===== config.mk =====
export PLATFORM = asap7
export DESIGN_NAME = dsp_op_handshake_adapter
export DESIGN_NICKNAME = d
export VERILOG_FILES = /design/src/rtl/dsp_op_handshake_adapter.sv
export SDC_FILE = /design/constraint.sdc
export NUM_CORES = 1
export LEC_CHECK = 0
export BUFFER_PORTS_ARGS = -buffer_cell BUFx2_ASAP7_75t_R
export CAP_MARGIN = 20
export CORE_MARGIN = 1.5
export CORE_UTILIZATION = 55
export CORNER = BC
export CTS_CLUSTER_SIZE = 40
export DETAILED_ROUTE_END_ITERATION = 10
export PLACE_DENSITY = 0.77
export SLEW_MARGIN = 25
export SYNTH_ARGS = -nofsm -noshare
export SYNTH_HDL_FRONTEND = slang
export SYNTH_SLANG_ARGS = --single-unit
export TNS_END_PERCENT = 100

===== constraint.sdc =====
# times in ps, capacitances in fF
create_clock -name clk -period 540 [get_ports clk]
set_clock_uncertainty 20 [all_clocks]
set_input_delay 81 -clock clk [delete_from_list [all_inputs] [get_ports clk]]
set_output_delay 81 -clock clk [all_outputs]
set_load 1 [all_outputs]

===== src/rtl/dsp_op_handshake_adapter.sv =====
// Initiator-side wrapper for fixed-latency, non-stallable DSP operators.
// Operands arrive on a valid/ready stream and are passed straight to the DSP.
// A LATENCY-deep valid pipeline tracks operations in flight. Returning results
// land in a FIFO. Credits are counted over in-flight ops plus buffered entries,
// so a stalled consumer can never cause a result to be dropped.
module dsp_op_handshake_adapter #(
    parameter int OPERAND_W  = 32,
    parameter int RESULT_W   = 32,
    parameter int LATENCY    = 4,
    parameter int FIFO_DEPTH = 8
) (
    input  logic                               clk,
    input  logic                               rst,
    input  logic                               in_valid,
    output logic                               in_ready,
    input  logic [OPERAND_W-1:0]               in_x,
    input  logic [OPERAND_W-1:0]               in_y,
    output logic [OPERAND_W-1:0]               dsp_x_out,
    output logic [OPERAND_W-1:0]               dsp_y_out,
    output logic                               dsp_valid_out,
    input  logic [RESULT_W-1:0]                dsp_result_in,
    output logic                               out_valid,
    input  logic                               out_ready,
    output logic [RESULT_W-1:0]                out_result,
    output logic [$clog2(FIFO_DEPTH+1)-1:0]    occupancy_out
);

    localparam int OCC_W = $clog2(FIFO_DEPTH + 1);
    localparam int PTR_W = (FIFO_DEPTH > 1) ? $clog2(FIFO_DEPTH) : 1;
    localparam logic [OCC_W-1:0] DEPTH_C  = OCC_W'(FIFO_DEPTH);
    localparam logic [PTR_W-1:0] LAST_PTR = PTR_W'(FIFO_DEPTH - 1);

    generate
        if (LATENCY < 1) begin : g_bad_latency
            $fatal(1, "dsp_op_handshake_adapter: LATENCY must be >= 1");
        end
        if (FIFO_DEPTH < 1) begin : g_bad_depth
            $fatal(1, "dsp_op_handshake_adapter: FIFO_DEPTH must be >= 1");
        end
    endgenerate

    logic [LATENCY-1:0]  r_vld_sr;
    logic [OCC_W-1:0]    r_occ;
    logic [OCC_W-1:0]    r_cnt;
    logic [PTR_W-1:0]    r_wr_ptr;
    logic [PTR_W-1:0]    r_rd_ptr;
    logic [RESULT_W-1:0] r_mem [FIFO_DEPTH];

    logic w_in_ready;
    logic w_accept;
    logic w_out_valid;
    logic w_pop;
    logic w_wr;

    // in_ready comes only from the registered credit count, never from out_ready.
    assign w_in_ready  = !rst && (r_occ < DEPTH_C);
    assign w_accept    = in_valid && w_in_ready;
    assign w_out_valid = !rst && (r_cnt != '0);
    assign w_pop       = w_out_valid && out_ready;
    assign w_wr        = r_vld_sr[LATENCY-1];

    assign in_ready      = w_in_ready;
    assign dsp_x_out     = in_x;
    assign dsp_y_out     = in_y;
    assign dsp_valid_out = w_accept;
    assign out_valid     = w_out_valid;
    assign out_result    = r_mem[r_rd_ptr];
    assign occupancy_out = rst ? '0 : r_occ;

    // Valid pipeline: bit LATENCY-1 marks the cycle in which dsp_result_in is valid.
    always_ff @(posedge clk) begin
        if (rst) begin
            r_vld_sr <= '0;
        end else begin
            r_vld_sr[0] <= w_accept;
            for (int i = 1; i < LATENCY; i++) begin
                r_vld_sr[i] <= r_vld_sr[i-1];
            end
        end
    end

    // Credit counter over in-flight ops plus buffered results.
    always_ff @(posedge clk) begin
        if (rst) begin
            r_occ <= '0;
        end else begin
            case ({w_accept, w_pop})
                2'b10:   r_occ <= r_occ + OCC_W'(1);
                2'b01:   r_occ <= r_occ - OCC_W'(1);
                default: r_occ <= r_occ;
            endcase
        end
    end

    // FIFO pointers and fill count; the pointers wrap at FIFO_DEPTH, so any depth works.
    always_ff @(posedge clk) begin
        if (rst) begin
            r_wr_ptr <= '0;
            r_rd_ptr <= '0;
            r_cnt    <= '0;
        end else begin
            if (w_wr) begin
                r_wr_ptr <= (r_wr_ptr == LAST_PTR) ? '0 : r_wr_ptr + PTR_W'(1);
            end
            if (w_pop) begin
                r_rd_ptr <= (r_rd_ptr == LAST_PTR) ? '0 : r_rd_ptr + PTR_W'(1);
            end
            case ({w_wr, w_pop})
                2'b10:   r_cnt <= r_cnt + OCC_W'(1);
                2'b01:   r_cnt <= r_cnt - OCC_W'(1);
                default: r_cnt <= r_cnt;
            endcase
        end
    end

    // FIFO storage is data only and is left unreset; out_result is meaningless while empty.
    always_ff @(posedge clk) begin
        if (w_wr) begin
            r_mem[r_wr_ptr] <= dsp_result_in;
        end
    end

    // Guards: the credit scheme must keep the FIFO from overflowing, and control inputs must be known.
    always_ff @(posedge clk) begin
        if (!rst) begin
            assert (!$isunknown(in_valid));
            assert (!$isunknown(out_ready));
            assert (!(w_wr && (r_cnt == DEPTH_C) && !w_pop));
        end
    end

endmodule


==> flow_summary.yaml, run 1 <==
status:
  status: "finished, final reports clean"
worst_hold_path:
  hp-start: "in_valid"
  hold_end: "r_vld_sr[0]$_SDFF_PP0_"
  min_path_type: "input pin to register"
  whs_path_depth: 2
sta:
  post-route-period-util_pct: 87.93
  finalSetupViolations: 0
  setup_slack_ps: 65.17
  fin_tns_setup_ps: 0
  fin_hold_ws_ps: 6.889
  rsz0062_at_grt: "no"
  drv_slew: 0
  tightest_slew_ps: 311.0
  hold_viol_final: 0
  fmax_ghz: 2.106
  slew-limit-headroom_pct: 2.800
  fin_crit_ps: 474.8
layout:
  finalNetCount: 1559
  final_area_um2: 195.8
  ff_latch_area_um2: 80.82
  area_growth_pct: 4.310
  drive_gt1_share_pct: 23.84
  nFillCells: 1760
  diodes: 0
  multiInputGateArea_um2: 88.17
cts:
  cts_root_buffer: "BUFx4"
  cts_tree: "built"
  clockBufferDepth: 3
  clock_latency_ps: 68
  cts-htree-levels: 2
  postCtsHoldBufs: 0
  clock_sinks: 277
  cts.clk_slew.worst_paths_ps: 12
  ctsResizeCount: 0
  post-cts-setup-buffers: 0
  cts_made_buffers: 34
die:
  die-area_um2: 461.2
  die_h_um: 21.48
  ios: 203
  start_util_pct: 56.36
  dieWidth_um: 21.48
  rows: 67
  core_area_um2: 333.1
logic_synthesis:
  synth_cells: 1502
  yosysUniqueCellTypes: 29
  synth.most_common_cell: "AO21x1"
  async_flop_share_pct: 0
  yosysTopAreaCellShare_pct: 43.02
  syn_area_um2: 187.7
  synth-seq-cells: 277
  synthTopCellsByCount: "AO21x1 (288), DFFHQNx1 (277), NOR2x1 (267), BUFx2 (136), INVx1 (113)"
  yosysSeqAreaShare_pct: 43.02
  yosys_warnings: 1
  syn_area_per_cell_um2: 0.1250
  ys_top_cells_by_area: "DFFHQNx1 (43%), AO21x1 (13%), NOR2x1 (12%)"
  ys.flop_type: "DFFHQNx1"
  synth.net_count: 1604
  synth_largest_area_cell: "DFFHQNx1"
place:
  portBuffers: 74
  post-place-ws_ps: 187.9
  gp_congestion: 0.5296
  placed_area_um2: 183.9
  dp_hpwl_um: 1957
critical_path:
  cp.required_ps: 439
  path_buf_inv: 2
  critical_path.max_fanout: 128
  path_class: "register to primary output"
  rr_worst_depth: 6
  r2r_slack_ps: 251
  cp-end-kind: "primary output"
  path_delay_family: "compound AO/OA/AOI/OAI gates"
  max_stage_delay_ps: 87
  critPathLaunchType: "register"
  cp.arrival_ps: 374
  cp_cell_sequence: "BUFx6f > OA211x2 > OR3x1 > OA21x2 > BUFx2"
  regToRegEndpoint: "r_mem[3][3]$_DFFE_PP_"
  worstReg2RegStart: "r_vld_sr[3]$_SDFF_PP0_"
  cp_slowest_cell: "OA211x2"
route:
  vias: 11790
  wl_per_cell_um: 2.089
  drt_wl_total_um: 3374
  ant_nets: 0
  routed_via_density: 7.298
  dr.pass1.iters: 3
  post-route-drc-count: 0
  drtIter0Drc: 260
global_route:
  grt_max_degree: 129
  track_usage_pct: 8.656
  grt_pass1_wl_um: 5354
  grt_pass1_vias: 10860
  overflow: 0
pwr:
  ir_drop_uv: 2487
  power.density_nw_per_um2: 9069
  leakage_nw: 134.1
run:
  drv_cap: 0
[state kept, by name, indices dropped and copies added (netlist names), named ones only]
| register | cells |
|---|---|
| r_vld_sr | 4 |
| r_wr_ptr | 3 |
| r_mem | 256 |
| r_cnt | 4 |
| r_rd_ptr | 3 |
| r_occ | 4 |
[cells in the final DEF (no fill, tap or decap), drive strengths merged, types with 3 or more instances in the layout]
| master | Yosys | final |
|---|---|---|
| NAND2 | 104 | 104 |
| NOR2 | 268 | 268 |
| DFFHQN | 277 | 277 |
| OR2 | 33 | 33 |
| AO21 | 288 | 288 |
| BUF | 171 | 149 |
| AND3 | 13 | 13 |
| OA21 | 34 | 34 |
| XNOR2 | 6 | 6 |
| INV | 114 | 114 |
| OA211 | 99 | 99 |
| OAI21 | 31 | 31 |
| AND2 | 11 | 11 |
| OR3 | 37 | 37 |
| AND5 | 3 | 3 |
[how the worst max path moves through the flow]
stage | cells past startpoint | startpoint | endpoint
floorplan | 10 | rst | r_occ[2]$_SDFFE_PP0P_
global placement | 5 | register | out_result[15]
detailed placement | 5 | register | out_result[20]
CTS | 5 | register | out_result[20]
global route | 5 | register | out_result[12]
finish | 5 | register | out_result[12]
[area by class of cell]
| type | instances | share of cell area [%] |
|---|---|---|
| clock buffer | 59 | 4.258 |
| sequential | 277 | 41.27 |
| clock inverter | 1 | 0.1787 |
| timing repair buffer | 90 | 4.720 |
| multi-input combinational | 940 | 45.02 |
| tap | 134 | 1.995 |
| inverter | 114 | 2.561 |
[per-layer routing]
layer | wire, µm | vias up | GRT usage, %
M1 | - | 4774 | -
M2 | 1334 | 6230 | 19.99
M3 | 1523 | 548 | 16.85
M4 | 338 | 206 | 2.688
M5 | 165 | 28 | 2.606
M6 | 12 | 0 | 0.3765
M7 | 0 | - | 0
[cells by family after synthesis]
family,Yosys count,share of synthesized area (%)
AOI/OAI and AO/OA,455,23.55
xor gates and xnor gates,8,0.6912
adders and majority gates,2,0.2174
buffers and inverters,285,10.10
DFF,277,43.02
and+or+nand+nor,475,22.42
[power breakdown]
part | switching (mW) | internal (mW)
combinational | 0.0997 | 0.159
clock | 0.276 | 0.376
sequential | 0.0321 | 0.832
[through the flow]
stage                     cells  util, %  power (mW)
final                      1615    58.79       1.776
after detailed placement   1545    55.22       1.146
after global routing       1615    58.79       1.821
after floorplan            1502        -       1.098
after CTS                  1605    57.83       1.782
after global placement     1545    55.22       1.144
No activity file was read; power rests on OpenSTA's default activity.
==> run 2: changes to the inputs <==
--- a/config.mk
+++ b/config.mk
@@ -5,6 +5,7 @@
 export SDC_FILE = /design/constraint.sdc
 export NUM_CORES = 1
 export LEC_CHECK = 0
+export ABC_AREA = 1
 export BUFFER_PORTS_ARGS = -buffer_cell BUFx2_ASAP7_75t_R
 export CAP_MARGIN = 20
 export CORE_MARGIN = 1.5
==> run 2 against run 1 <==
Against the previous run:
- die area shrank 2.0%
- cell area shrank 1.1%
- core utilization is essentially flat
- synthesized cell count shrank 5.7%
- wire length is essentially flat
- power grew 1.5%
- global-route usage grew 0.14 points
- critical endpoint is now out_result[7]
- largest cell class unchanged
==> flow_summary.yaml, run 2 <==
status:
  status: "finished, final reports clean"
critical_path:
  path_class: "register to primary output"
  cp.required_ps: 439
  cp.arrival_ps: 295
  cp-end-kind: "primary output"
  critical_path.max_fanout: 53
  critPathLaunchType: "register"
sta:
  fin_tns_setup_ps: 0
  tightest_slew_ps: 207.8
  rsz0062_at_grt: "no"
  hold_viol_final: 0
  drv_slew: 0
  fin_hold_ws_ps: 11.57
  post-route-period-util_pct: 73.42
  slew-limit-headroom_pct: 35.07
  fmax_ghz: 2.522
  finalSetupViolations: 0
  fin_crit_ps: 396.5
route:
  dr.pass1.iters: 4
  routed_via_density: 7.721
  drtIter0Drc: 228
  post-route-drc-count: 0
  vias: 11850
  wl_per_cell_um: 2.197
  ant_nets: 0
  drt_wl_total_um: 3373
cts:
  clockBufferDepth: 3
  cts-htree-levels: 2
  cts_made_buffers: 34
  clock_latency_ps: 69
  cts.clk_slew.worst_paths_ps: 12
  cts_root_buffer: "BUFx4"
  clock_sinks: 277
  cts_tree: "built"
  post-cts-setup-buffers: 0
layout:
  finalNetCount: 1486
  final_util_pct: 58.82
  regMostFlops: "r_mem"
  largest_register_ffs: 256
  final_area_um2: 193.6
  drive_gt1_share_pct: 31.62
  layout_commonest_cell: "AO21x1"
  diodes: 0
  area_growth_pct: 5.581
  final_cell_mix: "AO21x1 (322), NAND2x1 (294), DFFHQNx1 (275)"
  nFillCells: 1697
logic_synthesis:
  syn_area_um2: 183.4
  ys.flop_type: "DFFHQNx1"
  synth-seq-cells: 277
  syn_area_per_cell_um2: 0.1294
  synthTopCellsByCount: "AO21x1 (322), NAND2x1 (295), DFFHQNx1 (277), OA21x2 (263), BUFx2 (142)"
  yosys_warnings: 1
  async_flop_share_pct: 0
  synth.most_common_cell: "AO21x1"
  yosysUniqueCellTypes: 22
  synth.net_count: 1519
  ys_top_cells_by_area: "DFFHQNx1 (44%), AO21x1 (15%), OA21x2 (15%)"
  synth_largest_area_cell: "DFFHQNx1"
  yosysTopAreaCellShare_pct: 44.04
  yosysSeqAreaShare_pct: 44.04
  synth_cells: 1417
global_route:
  grt_max_degree: 129
  grt_pass1_vias: 10690
  track_usage_pct: 8.797
  overflow: 0
  grt_pass1_wl_um: 5365
run:
  drv_cap: 0
pwr:
  p_comb_share_pct: 17.0
  pwr-share-clk_pct: 35.0
  seq_power_share_pct: 48.0
  finalPower_mw: 1.802
  power.internal_mw: 1.370
  power.density_nw_per_um2: 9306
  p_sw_uw: 432.2
  p_sw_share_pct: 23.98
  ir_drop_uv: 2614
  leakage_nw: 133.3
die:
  start_util_pct: 55.71
  die_h_um: 21.26
  die-area_um2: 452.0
  core_area_um2: 329.2
  ios: 203
  dieWidth_um: 21.26
  rows: 67
worst_hold_path:
  min_path_type: "register to register"
place:
  gp_congestion: 0.5243
  portBuffers: 74
  placed_area_um2: 180.9
  dp_hpwl_um: 1813
[run 2: kinds of logic after synthesis]
logic type | after synthesis | share of synthesized area [%]
compound gates | 601 | 31.00
xor+xnor | 3 | 0.2623
fa+ha+maj | 2 | 0.2226
buf+inv | 190 | 7.401
flops | 277 | 44.04
simple gates | 344 | 17.07
[run 2: repair_timing]
item                                   in CTS  in global routing
endpoints found under the hold margin       0                  1
hold buffers                                0                  1
gates resized for setup                     0                  0
[run 2: path summary, 6_finish.rpt]
path	from	cells after the start	endpoint	slack (ps)
worst max register to register	r_vld_sr[3]$_SDFF_PP0_	4	r_mem[2][18]$_DFFE_PP_	251
worst min register to register	r_vld_sr[0]$_SDFF_PP0_	1	r_vld_sr[1]$_SDFF_PP0_	12
worst min-delay path	r_vld_sr[0]$_SDFF_PP0_	1	r_vld_sr[1]$_SDFF_PP0_	12
worst max-delay path	register	7	out_result[7]	144
[run 2: cell type report]
class                           instances  area [µm²]  area share [%]
Timing Repair Buffer                   96       10.80           5.579
Tap cell                              134       3.907           2.018
Sequential cell                       277       80.80           41.73
Inverter                               25       1.166          0.6024
Multi-Input combinational cell        950       89.11           46.02
Clock inverter                          1     0.07290         0.03765
Clock buffer                           52       7.771           4.013
[run 2: stage by stage]
stage	instances	setup slack [ps]
2_1_floorplan	1417	279.2
3_3_place_gp	1465	203.5
3_5_place_dp	1465	202.6
4_1_cts	1518	126.5
5_1_grt	1535	131.9
6_report	1535	143.5
[run 2: power groups by stage]
| stage | registers, mW | logic [mW] | clock network, mW |
|---|---|---|---|
| final | 0.865 | 0.307 | 0.630 |
| after global routing | 0.866 | 0.324 | 0.660 |
| after CTS | 0.865 | 0.309 | 0.634 |
| after detailed placement | 0.888 | 0.308 | 0 |
| after global placement | 0.888 | 0.306 | 0 |
| after floorplan | 0.885 | 0.248 | 0 |
[run 2: per-layer routing]
layer / part of all wire [%] / wire (µm) / vias to the layer above / track usage (%)
M1: - / - / 4618 / -
M2: 41 / 1374 / 6450 / 21.37
M4: 11 / 358 / 169 / 2.704
M3: 45 / 1501 / 587 / 16.40
M6: 0.36 / 12 / 0 / 0.3957
M7: 0 / 0 / - / 0
M5: 3.7 / 126 / 28 / 2.436
[run 2: worst max-delay path: stages (launching register included)]
cell,delay (ps)
DFFHQNx2,46
INVx3,22
BUFx16f,31
AO21x1,29
AO21x1,16
AO21x1,17
NAND2x1,11
BUFx2,15
==> run 3: changes to the inputs <==
==> constraint.sdc (replaced) <==
# times in ps, capacitances in fF
create_clock -name clk -period 409 [get_ports clk]
set_clock_uncertainty 20 [all_clocks]
set_input_delay 61.35 -clock clk [delete_from_list [all_inputs] [get_ports clk]]
set_output_delay 61.35 -clock clk [all_outputs]
set_load 1 [all_outputs]
==> run 3 against run 2 <==
Against the previous run:
- die area stayed put
- power is 29% higher
- register-to-register slack worse by 110 ps
- clock power is 20% higher
- wire length is 2.6% higher
- hold slack worse by 5.2 ps
- via count is 2.5% higher
- setup slack worse by 120 ps
- sequential cell count stayed put
- combinational power is 36% higher
- non-clock buffer count is 70 higher
- largest cell class unchanged
- highest routed layer unchanged
==> flow_summary.yaml, run 3 (synthesis results as in run 2) <==
critical_path:
  critPathLaunchType: "register"
  cp_cell_sequence: "INVx3 > BUFx3 > AO21x1 > AO21x1 > AO21x1 > NAND2x1 > BUFx2"
  max_stage_delay_ps: 47
  crit_top_cell: "AO21x1"
  path_class: "register to primary output"
  cp.arrival_ps: 302
  critical_path.max_fanout: 53
  cp_slowest_cell: "DFFHQNx2"
  cp-end-kind: "primary output"
  cp.required_ps: 328
global_route:
  track_usage_pct: 9.026
  grt_pass1_wl_um: 5527
  overflow: 0
  grt_pass1_vias: 11070
  grt_max_degree: 129
layout:
  final_cell_mix: "AO21x1 (322), NAND2x1 (294), DFFHQNx1 (275)"
  fin_cells: 1603
  final_area_um2: 194.9
  diodes: 0
  layout_commonest_cell: "AO21x1"
  finalNetCount: 1553
  largest_register_ffs: 256
  area_growth_pct: 6.264
  drive_gt1_share_pct: 34.79
  regMostFlops: "r_mem"
cts:
  ctsResizeCount: 0
  cts_made_buffers: 31
  clockBufferDepth: 3
  cts_root_buffer: "BUFx4"
  cts_tree: "built"
  clock_latency_ps: 76
  cts-htree-levels: 1
  clock_sinks: 277
  cts.clk_slew.worst_paths_ps: 13
pwr:
  leakage_nw: 126.8
  power.density_nw_per_um2: 11890
  ir_drop_uv: 2801
route:
  drtIter0Drc: 262
  routed_via_density: 7.577
  top_layer_used: "M6"
  wl_m3_um: 1589
  wl_m2_um: 1417
  post-route-drc-count: 0
  vias: 12150
  drt_wl_total_um: 3462
  wl_per_cell_um: 2.160
  wl_m4_um: 330
  dr.pass1.iters: 3
  ant_nets: 0
sta:
  fin_hold_ws_ps: 6.404
  slew-limit-headroom_pct: 31.23
  fmax_ghz: 2.609
  post-route-period-util_pct: 93.70
  fin_crit_ps: 383.2
  tightest_slew_ps: 220.1
  fin_tns_setup_ps: 0
  finalSetupViolations: 0
  setup_slack_ps: 25.77
  hold_viol_final: 0
  drv_slew: 0
  rsz0062_at_grt: "no"
place:
  dp.cells: 1475
  gp_congestion: 0.5255
  dp_hpwl_um: 1900
  post-place-ws_ps: 93.36
  placed_area_um2: 182.3
  portBuffers: 74
die:
  die-area_um2: 452.0
  die_h_um: 21.26
  core_area_um2: 329.2
  rows: 67
  dieWidth_um: 21.26
  ios: 203
  start_util_pct: 55.71
worst_hold_path:
  min_path_type: "input pin to register"
run:
  drv_cap: 0
status:
  status: "finished, final reports clean"
[run 3: cell types whose count changed in the layout (fill, tap and decap cells not counted), sizes merged]
cell / change
BUF: +66
INV: +2
[run 3: what timing repair did]
item,4_1_cts,5_1_grt
setup buffers,0,0
setup endpoints to repair,0,0
hold buffers,72,5
hold endpoints to repair,263,27
[run 3: worst paths after layout]
| check | from | endpoint | slack [ps] | depth (start not counted) |
|---|---|---|---|---|
| min | dsp_result_in[19] | r_mem[1][19]$_DFFE_PP_ | 6 | 4 |
| max reg2reg | r_vld_sr[3]$_SDFF_PP0_ | r_mem[4][18]$_DFFE_PP_ | 137 | 4 |
| max | register | out_result[9] | 26 | 7 |
| min reg2reg | r_vld_sr[0]$_SDFF_PP0_ | r_vld_sr[1]$_SDFF_PP0_ | 11 | 1 |
[run 3: final cells by class]
type | instances | area, µm²
fillers | 1789 | 134.3
multi-input cells | 950 | 89.11
flip-flops and latches | 277 | 80.80
repair buffers | 166 | 12.96
clock buffers | 48 | 6.692
well taps | 134 | 3.907
inverters | 25 | 1.166
clock inverters | 3 | 0.2479
[run 3: power by group]
group	leakage (nW)	internal, mW	switching [mW]	total (mW)
logic	76.1	0.240	0.179	0.419
clock network	5.68	0.404	0.354	0.758
registers	45.1	1.10	0.0373	1.14
[run 3: layer usage]
metal | vias up | GRT usage [%]
M1 | 4753 | -
M7 | - | 0
M2 | 6630 | 22.36
M6 | 0 | 0.3957
M3 | 565 | 17.39
M4 | 170 | 2.160
M5 | 28 | 1.907
[run 3: worst max-delay path: cells and delay by family, from the launching register on]
kind | cells | cell delay, ps
flops | 1 | 47
buf+inv | 3 | 96
simple gates | 1 | 10
compound gates | 3 | 56
[run 3: through the flow]
step	util, %	total power [mW]
3_5_place_dp	55.39	1.576
3_3_place_gp	55.39	1.574
4_1_cts	59.09	2.326
6_report	59.20	2.317
5_1_grt	59.20	2.380
2_1_floorplan	-	1.497
